===== config.mk =====
export PLATFORM = ihp-sg13g2
export DESIGN_NAME = dff_pipe_chain
export DESIGN_NICKNAME = d
export VERILOG_FILES = /design/src/rtl/dff_pipe_chain.sv
export SDC_FILE = /design/constraint.sdc
export NUM_CORES = 1
export LEC_CHECK = 0
export BUFFER_PORTS_ARGS = -buffer_cell sg13g2_buf_2
export CORE_ASPECT_RATIO = 0.9
export CORE_UTILIZATION = 50
export DETAILED_ROUTE_END_ITERATION = 16
export PLACE_DENSITY_LB_ADDON = 0.12
export REMOVE_ABC_BUFFERS = 1
export SYNTH_ARGS = -nofsm -noshare
export SYNTH_HDL_FRONTEND = slang
export SYNTH_SLANG_ARGS = --single-unit

===== constraint.sdc =====
create_clock -name iClock -period 0.9 [get_ports iClock]
set_input_delay 0 -clock iClock [delete_from_list [all_inputs] [get_ports iClock]]
set_output_delay 0 -clock iClock [all_outputs]
set_load 0.1 [all_outputs]

===== src/rtl/dff_pipe_chain.sv =====
// WIDTH x DEPTH register pipeline with per-stage valid, valid/ready backpressure, flush and occupancy count.
// Define PIPE_CHAIN_BUBBLE_COLLAPSE_EN for per-stage advance (bubbles fill under a stall); default is a global stall.
module dff_pipe_chain #(
    parameter int unsigned      WIDTH       = 8,
    parameter int unsigned      DEPTH       = 4,
    parameter logic [WIDTH-1:0] RESET_VALUE = '0,
    parameter int unsigned      DELAY       = 1
) (
    input  logic                         iClock,
    input  logic                         iReset,
    input  logic                         iValid,
    output logic                         oReady,
    input  logic [WIDTH-1:0]             iData,
    input  logic                         iFlush,
    output logic                         oValid,
    input  logic                         iReady,
    output logic [WIDTH-1:0]             oData,
    output logic [$clog2(DEPTH+1)-1:0]   oCount
);

    localparam int unsigned CW = $clog2(DEPTH + 1);

    // DELAY only shaped the old behavioural model; synthesizable state updates carry no delay.
    if (DELAY > 32'd1_000_000) begin : gDelayUnused
    end

    logic [DEPTH-1:0] valid;
    logic [DEPTH-1:0] validNext;
    logic [DEPTH-1:0] advance;
    logic [DEPTH-1:0] upValid;
    logic [DEPTH-1:0] load;
    logic [WIDTH-1:0] data   [DEPTH];
    logic [WIDTH-1:0] upData [DEPTH];
    logic [CW-1:0]    count;
    logic [CW-1:0]    countNext;
    logic             transferIn;

    always_comb begin
        advance = '0;
        advance[DEPTH-1] = iReady | ~valid[DEPTH-1];
`ifdef PIPE_CHAIN_BUBBLE_COLLAPSE_EN
        // Walk from the output towards the input so each stage sees its successor's enable.
        for (int unsigned j = 0; j + 1 < DEPTH; j++) begin
            advance[DEPTH-2-j] = advance[DEPTH-1-j] | ~valid[DEPTH-2-j];
        end
`else
        for (int unsigned k = 0; k + 1 < DEPTH; k++) begin
            advance[k] = advance[DEPTH-1];
        end
`endif
    end

    assign oReady     = advance[0] & ~iFlush & ~iReset;
    assign transferIn = iValid & oReady;

    always_comb begin
        upValid   = '0;
        upValid[0] = transferIn;
        upData[0]  = iData;
        for (int unsigned k = 1; k < DEPTH; k++) begin
            upValid[k] = valid[k-1];
            upData[k]  = data[k-1];
        end
        validNext = '0;
        load      = '0;
        countNext = '0;
        for (int unsigned k = 0; k < DEPTH; k++) begin
            validNext[k] = advance[k] ? upValid[k] : valid[k];
            load[k]      = advance[k] & upValid[k] & ~iFlush;
        end
        if (iFlush || iReset) begin
            validNext = '0;
        end
        for (int unsigned k = 0; k < DEPTH; k++) begin
            countNext = countNext + CW'(validNext[k]);
        end
    end

    always_ff @(posedge iClock) begin
        if (iReset) begin
            valid <= '0;
            count <= '0;
            for (int unsigned k = 0; k < DEPTH; k++) begin
                data[k] <= RESET_VALUE;
            end
        end else begin
            valid <= validNext;
            count <= countNext;
            for (int unsigned k = 0; k < DEPTH; k++) begin
                if (load[k]) begin
                    data[k] <= upData[k];
                end
            end
        end
    end

    assign oValid = valid[DEPTH-1];
    assign oData  = data[DEPTH-1];
    assign oCount = count;

endmodule

==> reports/results.tsv, run 1 <==
stage	metric	value	unit
routing	initial DRC count	48	
global_routing	first-pass GRT wire length	7.16	mm
run	max-cap violations	0	
die	n_taps	0	
routing	final WL	4.37	mm
place	Placer Congestion	0.469	
worst_setup_path	critical path launch point type	flop	
clock_network	clk slew on worst S/H paths	40	ps
sta	TNS Setup	-1.26	ps
die	Initial Util	0.527	
pwr	leak pwr	140	nW
logic_synthesis	Seq/Total Area, Yosys	0.608	
sta	final worst-path setup slack	-0.700	ps
worst_setup_path	CP arrival	1000	ps
routing	DR DRC count	0	
sta	pins over their fanout limit	0	
sta	Worst Skew	3.36	ps
routing	total number of vias	1118	
die	Ports	26	
pwr	combinational share of power	0.051	
finish	FF/Latch Area	1910	µm²
sta	Hold Vio Cnt, Final	0	
die	std cell rows	19	
sta	# setup viols final	2	
worst_setup_path	CP peak stage delay	190	ps
global_routing	vias in the first global route	1243	
logic_synthesis	Synth Warn #	1	
clock_network	CTS Buf Count	9	
routing	vias per cell	4.82	
place	Post-DP HPWL	3.31	mm
die	die width	119	µm
pwr	PwrDens	803	nW/µm²
logic_synthesis	Synth cell types	18	
place	IO Port Bufs	25	
routing	antenna-violating nets left	0	
global_routing	initial antenna violation count	0	
finish	diodes inserted	0	
die	DIE HEIGHT	110	µm
logic_synthesis	cell count after synthesis	140	
finish	share of layout cells above drive strength 1	0.203	
die	area of the core	5960	µm²
clock_network	clk buf depth	2	
sta	RSZ-0062 raised after global routing	true	
worst_setup_path	critical-path cell list	nor2b_2, nor2_2, nand2_2, buf_8, mux2_1	
routing	WL per Instance	18.8	µm
routing	DR pass1 iterations	4	
worst_setup_path	maximum fanout along the worst path	7	
logic_synthesis	synthesized area per cell	22.4	µm²
clock_network	H-tree Lvls	3	
die	die area	13100	µm²
logic_synthesis	Syn Std Cell Area	3140	µm²
finish	Fill cells	286	
logic_synthesis	#FFs+latches synth	39	
pwr	sequential power share	0.727	
pwr	switching share of total power	0.138	
clock_network	Sinks on Clock Net	39	
sta	part of the cycle the worst path needs	1.00	
status	status	finished, violations left	
worst_setup_path	critical path class	reg -> reg	
sta	fin crit period	901	ps
clock_network	clk root buf	buf_4	
worst_setup_path	Setup crit end kind	flop	
global_routing	pin count of the biggest net entering global routing	9	
pwr	clock share of power	0.222	
finish	most frequent cells in the layout	tiehi (39), dfrbpq_1 (38), nor2b_1 (33)	
finish	P&R area growth vs syn	30.0	%
worst_setup_path	Crit path max-delay family	simple AND/OR/NAND/NOR gates	
sta	slew margin rel.	0.911	
sta	Max Fclk	1110	MHz
worst_setup_path	worst path required time	1000	ps
sta	fin. max-slew vios	0	
pwr	Max IR drop VDD	4310	µV
pwr	Cell Int Power	0.00283	W
sta	Least-Margin Pin Slew	223	ps
worst_setup_path	CP max stage cell	dfrbpq_2	
clock_network	Worst-Skew Late Latency	220	ps
global_routing	total track usage	0.0503	
finish	most common cell after layout, fill and taps aside	tiehi	
pwr	Switch Pwr	0.000452	W
worst_setup_path	WP buf/inv	1	
status	failing checks	negative setup slack	
global_routing	global route total overflow	0	
clock_network	CTS tree	built	
finish	area taken by multi-input logic gates	1180	µm²
sta	Hold WS	148	ps
min_path	HP Class	in -> reg	
finish	final net count	246	
## cells in the mapped netlist
cell	instances	area, µm²
buf_4	2	29.0
and4_1	1	14.5
nand2_2	4	43.5
nor4_1	1	10.9
buf_1	3	21.8
tiehi	1	7.26
mux2_1	32	581
nor2b_1	34	308
nand2b_1	2	18.1
a21oi_1	6	54.4
or2_1	2	18.1
xnor2_1	3	43.5
nor2_1	1	7.26
nor2_2	1	10.9
dfrbpq_1	39	1910
or3_1	1	12.7
inv_1	1	5.44
nand2_1	6	43.5
## kinds of logic after synthesis
logic type | Yosys count | synth area share
flip-flops | 39 | 0.608
buffers and inverters | 6 | 0.0179
other | 1 | 0.00231
XOR/XNOR | 3 | 0.0139
AO/OA/AOI/OAI | 6 | 0.0173
AND/OR/NAND/NOR | 53 | 0.155
multiplexers | 32 | 0.185
## final timing paths
path	depth (start not counted)	slack, ps	to	from
max	5	-0.7	data[1][4]$_SDFFCE_PN0P_	valid[3]$_SDFF_PP0_
min reg2reg	1	310	data[1][1]$_SDFFCE_PN0P_	data[0][1]$_SDFFCE_PN0P_
min	4	150	valid[3]$_SDFF_PP0_	iReady
max reg2reg	5	-0.7	data[1][4]$_SDFFCE_PN0P_	valid[3]$_SDFF_PP0_
## worst register-to-register path, stage delays in order (launching register included)
cell	delay, ps
dfrbpq_2	190
nor2b_2	90
nor2_2	170
nand2_2	110
buf_8	100
mux2_1	130
## per-layer routing
layer | routed length [µm] | track usage | part of all wire | up-vias
Metal1 | - | - | - | 646
Metal2 | 2390 | 0.126 | 0.55 | 460
Metal3 | 1930 | 0.0808 | 0.44 | 12
Metal4 | 52 | 0 | 0.012 | 0
Metal5 | 0 | 0 | 0 | -
## power by group through the flow
| stage | Combinational (W) | Sequential, W | Clock, W |
|---|---|---|---|
| final | 0.000166 | 0.00238 | 0.000728 |
| after global routing | 0.000183 | 0.00238 | 0.000825 |
| after CTS | 0.000161 | 0.00238 | 0.000759 |
| after detailed placement | 0.000130 | 0.00241 | 0 |
| after global placement | 0.000127 | 0.00241 | 0 |
| after floorplan | 0.0000728 | 0.00242 | 0 |
## state kept, by name, summed over array words and instances, names as in the netlist
signal / count
data: 32
oCount: 3
valid: 4
## what timing repair did
action	4_1_cts	5_1_grt
setup buffers	5	2
pin swaps	3	3
gates resized for setup	2	4
hold endpoints to repair	9	0
hold buffers	9	0
endpoints found under the setup margin	34	34
## metrics by stage
step / setup slack, ps / power [W] / area (µm²) / cells / util
after floorplan: -641 / 0.00249 / 3370 / 173 / -
after global placement: 18.1 / 0.00254 / 3650 / 206 / 0.612
after detailed placement: -35.2 / 0.00254 / 3650 / 206 / 0.612
after CTS: 6.29 / 0.00330 / 4040 / 230 / 0.678
after global routing: -44.0 / 0.00339 / 4080 / 232 / 0.685
final: -0.700 / 0.00328 / 4080 / 232 / 0.685
## final cells by class
cell class / instances / area share
timing repair buffer: 49 / 0.138
clock inverter: 1 / 0.00133
tie: 39 / 0.0693
inverter: 1 / 0.00133
sequential: 39 / 0.468
clock buffer: 9 / 0.0320
multi-input combinational: 94 / 0.289
No activity file was read; power rests on OpenSTA's default activity.
==> run 2, diff against run 1 <==
- TNS_END_PERCENT: default -> 10
- clock period: 0.9 -> 0.8 ns (I/O delays scaled with it)
==> reports/results.tsv, run 2 (synthesis results as in run 1) <==
stage	metric	value	unit
status	status	finished, violations left	
status	failing checks	negative setup slack	
die	area of the core	5960	µm²
finish	Non-Filler Instances	233	
finish	most frequent cells in the layout	dfrbpq_1 (39), tiehi (39), nor2b_1 (32), mux2_1 (32), buf_2 (26)	
sta	TNS Setup	-722	ps
finish	diodes inserted	0	
sta	slew margin rel.	0.913	
global_routing	global routing's busiest layer	Metal2	
finish	final instance area	4100	µm²
global_routing	initial antenna violation count	0	
pwr	Cell Int Power	0.00318	W
clock_network	H-tree Lvls	3	
finish	Reg with most FFs	data	
place	IO Port Bufs	25	
clock_network	Worst-Skew Late Latency	220	ps
worst_setup_path	CP max stage cell	dfrbpq_1	
pwr	combinational share of power	0.052	
finish	area taken by multi-input logic gates	1170	µm²
clock_network	clk buf depth	2	
die	std cell rows	19	
place	placed cell area	3800	µm²
sta	pins over their fanout limit	0	
clock_network	clk root buf	buf_4	
routing	DR DRC count	0	
routing	antenna-violating nets left	0	
global_routing	GRT Metal2 Usage	0.121	
sta	# setup viols final	35	
worst_setup_path	worst path required time	800	ps
worst_setup_path	CP peak stage delay	180	ps
place	Placer Congestion	0.469	
worst_setup_path	critical-path cell list	nor2b_2, nor2_2, buf_2, buf_16	
sta	Worst Skew	2.87	ps
pwr	Switch Pwr	0.000497	W
sta	fin. max-slew vios	0	
finish	FF/Latch Area	1910	µm²
pwr	Max IR drop VDD	8110	µV
finish	Fill cells	283	
die	Ports	26	
global_routing	total track usage	0.0490	
worst_setup_path	critical path launch point type	flop	
routing	vias per cell	4.65	
run	max-cap violations	0	
worst_setup_path	critical path class	reg -> out	
place	Post-DP HPWL	3.29	mm
global_routing	vias in the first global route	1239	
routing	DR pass1 iterations	4	
finish	share of layout cells above drive strength 1	0.202	
clock_network	clk slew on worst S/H paths	40	ps
worst_setup_path	Crit path max-delay family	buffers and inverters	
worst_setup_path	WP buf/inv	2	
routing	WL per Instance	17.8	µm
die	Initial Util	0.527	
pwr	leak pwr	142	nW
die	die area	13100	µm²
pwr	clock share of power	0.219	
global_routing	Metal3 Use GR	0.0799	
clock_network	CTS Buf Count	9	
sta	Least-Margin Pin Slew	219	ps
global_routing	first-pass GRT wire length	6.96	mm
pwr	PwrDens	899	nW/µm²
sta	Max Fclk	1180	MHz
pwr	sequential power share	0.728	
sta	Hold WS	18.3	ps
sta	RSZ-0062 raised after global routing	true	
sta	fin crit period	850	ps
finish	final net count	247	
worst_setup_path	CP arrival	850	ps
place	Placed Cells	214	
sta	final worst-path setup slack	-50.0	ps
clock_network	CTS tree	built	
die	die width	119	µm
worst_setup_path	maximum fanout along the worst path	5	
finish	P&R area growth vs syn	30.4	%
global_routing	Metal4 GRT Util	0	
finish	max reg flops	32	
pwr	switching share of total power	0.135	
sta	Hold Vio Cnt, Final	0	
worst_setup_path	Setup crit end kind	primary output	
die	n_taps	0	
sta	part of the cycle the worst path needs	1.06	
routing	initial DRC count	34	
routing	total number of vias	1083	
clock_network	Sinks on Clock Net	39	
min_path	HP Class	in -> reg	
routing	final WL	4.15	mm
die	DIE HEIGHT	110	µm
global_routing	pin count of the biggest net entering global routing	9	
global_routing	global route total overflow	0	
worst_setup_path	FF-to-FF setup slack	-30	ps
[run 2: routing by layer]
layer / routed length [µm] / vias up
Metal5: 0 / -
Metal4: 20 / 0
Metal3: 1860 / 6
Metal2: 2270 / 430
Metal1: - / 647
[run 2: repair_timing]
item,4_1_cts,5_1_grt
hold endpoints to repair,8,0
resized for setup,1,2
hold buffers,8,0
setup buffers,1,0
endpoints found under the setup margin,35,36
pin swaps,5,1
[run 2: final cells by class]
cell class	instances	share of cell area
flip-flops and latches	39	0.467
clock inverters	1	0.00133
inverters	1	0.00133
repair buffers	50	0.143
multi-input cells	94	0.287
tie cells	39	0.0691
clock buffers	9	0.0319
[run 2: path summary, 6_finish.rpt]
| kind | start | endpoint | cells after the start |
|---|---|---|---|
| setup / recovery | valid[3]$_SDFF_PP0_ | oReady | 4 |
| hold / removal | iValid | valid[0]$_SDFF_PP0_ | 3 |
| setup reg to reg | valid[3]$_SDFF_PP0_ | data[0][7]$_SDFFCE_PN0P_ | 5 |
| hold reg to reg | data[2][0]$_SDFFCE_PN0P_ | data[3][0]$_SDFFCE_PN0P_ | 1 |
[run 2: power by group through the flow]
stage	clock (W)	combinational (W)	sequential, W
final	0.000807	0.000193	0.00268
after global routing	0.000913	0.000211	0.00268
after CTS	0.000837	0.000190	0.00268
after detailed placement	0	0.000164	0.00271
after global placement	0	0.000160	0.00271
after floorplan	0	0.0000819	0.00272
[run 2: worst register-to-register path: stages (launching register included)]
cell	delay (ps)
dfrbpq_1	180
nor2b_2	90
nor2_2	130
nand2_2	90
buf_8	100
mux2_1	130
[run 2: metrics by stage]
| stage | total power, W | worst slack [ps] | util |
|---|---|---|---|
| global placement | 0.00287 | -34.4 | 0.636 |
| global route | 0.00380 | -111 | 0.687 |
| CTS | 0.00371 | -71.9 | 0.685 |
| detailed placement | 0.00288 | -75.4 | 0.636 |
| floorplan | 0.00280 | -741 | - |
| finish | 0.00368 | -50.0 | 0.687 |
==> run 3, diff against run 2 <==
--- a/config.mk
+++ b/config.mk
@@ -6,8 +6,8 @@
 export NUM_CORES = 1
 export LEC_CHECK = 0
-export BUFFER_PORTS_ARGS = -buffer_cell sg13g2_buf_2
 export CORE_ASPECT_RATIO = 0.9
-export CORE_UTILIZATION = 50
+export CORE_UTILIZATION = 54
 export DETAILED_ROUTE_END_ITERATION = 16
+export DONT_BUFFER_PORTS = 1
 export PLACE_DENSITY_LB_ADDON = 0.12
 export REMOVE_ABC_BUFFERS = 1
==> constraint.sdc (replaced) <==
create_clock -name iClock -period 0.8 [get_ports iClock]
set_input_delay 0.12 -clock iClock [delete_from_list [all_inputs] [get_ports iClock]]
set_output_delay 0.12 -clock iClock [all_outputs]
set_load 0.1 [all_outputs]
==> reports/results.tsv, run 3 (synthesis results as in run 1) <==
stage	metric	value	unit
finish	final instance area	3810	µm²
clock_network	Sinks on Clock Net	39	
global_routing	initial antenna violation count	0	
worst_setup_path	critical path launch point type	flop	
global_routing	GRT Metal2 Usage	0.131	
global_routing	first-pass GRT wire length	6.88	mm
sta	# setup viols final	35	
sta	pins over their fanout limit	0	
worst_setup_path	critical path class	reg -> out	
sta	Least-Margin Pin Slew	216	ps
worst_setup_path	CP peak stage delay	180	ps
finish	share of layout cells above drive strength 1	0.168	
die	Initial Util	0.579	
worst_setup_path	WP buf/inv	2	
global_routing	total track usage	0.0519	
worst_setup_path	CP arrival	760	ps
die	n_taps	0	
die	DIE HEIGHT	107	µm
routing	final WL	4.03	mm
finish	diodes inserted	0	
clock_network	clk buf depth	2	
worst_setup_path	Crit path max-delay family	flip-flops	
die	Ports	26	
die	die width	115	µm
run	max-cap violations	0	
pwr	PwrDens	951	nW/µm²
global_routing	Metal4 GRT Util	0.00163	
die	std cell rows	18	
clock_network	# hold bufs at CTS	0	
sta	TNS Setup	-1880	ps
worst_setup_path	CP max stage cell	dfrbpq_1	
sta	final worst-path setup slack	-75.4	ps
finish	P&R area growth vs syn	21.2	%
routing	initial DRC count	63	
sta	part of the cycle the worst path needs	1.09	
sta	RSZ-0062 raised after global routing	true	
min_path	HP Class	in -> reg	
clock_network	CTS Buf Count	9	
global_routing	global route total overflow	0	
global_routing	vias in the first global route	1165	
worst_setup_path	maximum fanout along the worst path	2	
sta	slew margin rel.	0.914	
clock_network	clk slew on worst S/H paths	40	ps
sta	fin. max-slew vios	0	
finish	final net count	222	
pwr	Max IR drop VDD	6040	µV
worst_setup_path	worst path required time	680	ps
worst_setup_path	critical-path cell list	nor2b_2, nor2_2, buf_2, buf_8	
pwr	leak pwr	121	nW
routing	vias per cell	4.90	
routing	DR DRC count	0	
global_routing	Metal3 Use GR	0.0831	
global_routing	global routing's busiest layer	Metal2	
clock_network	Worst-Skew Late Latency	220	ps
finish	most frequent cells in the layout	dfrbpq_1 (39), tiehi (39), nor2b_1 (33)	
place	IO Port Bufs	0	
clock_network	clk root buf	buf_4	
place	Post-DP HPWL	2.96	mm
clock_network	CTS tree	built	
sta	Hold Vio Cnt, Final	0	
status	failing checks	negative setup slack	
pwr	Total Power	0.00362	W
routing	DR pass1 iterations	4	
worst_setup_path	Setup crit end kind	primary output	
place	Placer Congestion	0.473	
die	area of the core	5420	µm²
place	placed cell area	3650	µm²
routing	WL per Instance	19.4	µm
global_routing	pin count of the biggest net entering global routing	34	
sta	fin crit period	875	ps
finish	Reg with most FFs	data	
clock_network	H-tree Lvls	3	
routing	antenna-violating nets left	0	
die	die area	12400	µm²
finish	max reg flops	32	
routing	total number of vias	1020	
status	status	finished, violations left	
sta	Worst Skew	4.11	ps
sta	Max Fclk	1140	MHz
-- run 3: cell types whose count changed in the layout (fill, tap and decap cells not counted) --
cell and delta:
buf_2 -13, buf_4 +2, dlygate4sd3_1 -8, nor2b_1 +1, buf_16 -1, buf_8 +1, nor2b_2 -1, buf_1 -6
-- run 3: area by class of cell --
cell class	count	area, µm²
inverter	1	5.44
multi-input combinational	94	1170
tie	39	283
fill	256	1610
clock inverter	1	5.44
timing repair buffer	25	301
clock buffer	9	131
sequential	39	1910
-- run 3: per-stage QoR --
step                      std cells  hold WS, ps   util  worst slack, ps
after floorplan                 173          230      -             -741
after global placement          197          243  0.673            -24.7
after detailed placement        197          252  0.673            -41.9
after CTS                       208         18.7  0.702            -79.2
after global routing            208         8.18  0.702             -118
final                           208         25.7  0.702            -75.4
-- run 3: worst paths after layout --
check | from | endpoint | slack [ps] | depth (start not counted)
setup / recovery | valid[3]$_SDFF_PP0_ | oReady | -80 | 4
hold / removal | iData[5] | data[0][5]$_SDFFCE_PN0P_ | 30 | 1
setup reg to reg | valid[3]$_SDFF_PP0_ | data[1][2]$_SDFFCE_PN0P_ | -70 | 6
hold reg to reg | data[1][1]$_SDFFCE_PN0P_ | data[2][1]$_SDFFCE_PN0P_ | 310 | 1
-- run 3: where the power goes --
group	internal (W)	total, W	switching [W]
clock	0.000415	0.000812	0.000397
combinational	0.0000560	0.000125	0.0000693
sequential	0.00267	0.00268	0.0000106
total	0.00314	0.00362	0.000477
-- run 3: layer usage --
metal   vias to the layer above  routed length [µm]
Metal1                      595                   -
Metal2                      417                2110
Metal3                        8                1870
Metal4                        0                  50
Metal5                        -                   0
-- run 3: what timing repair did --
action	CTS	global route
setup buffers	1	0
pin swaps	2	0
resized for setup	3	1
endpoints found under the setup margin	35	38
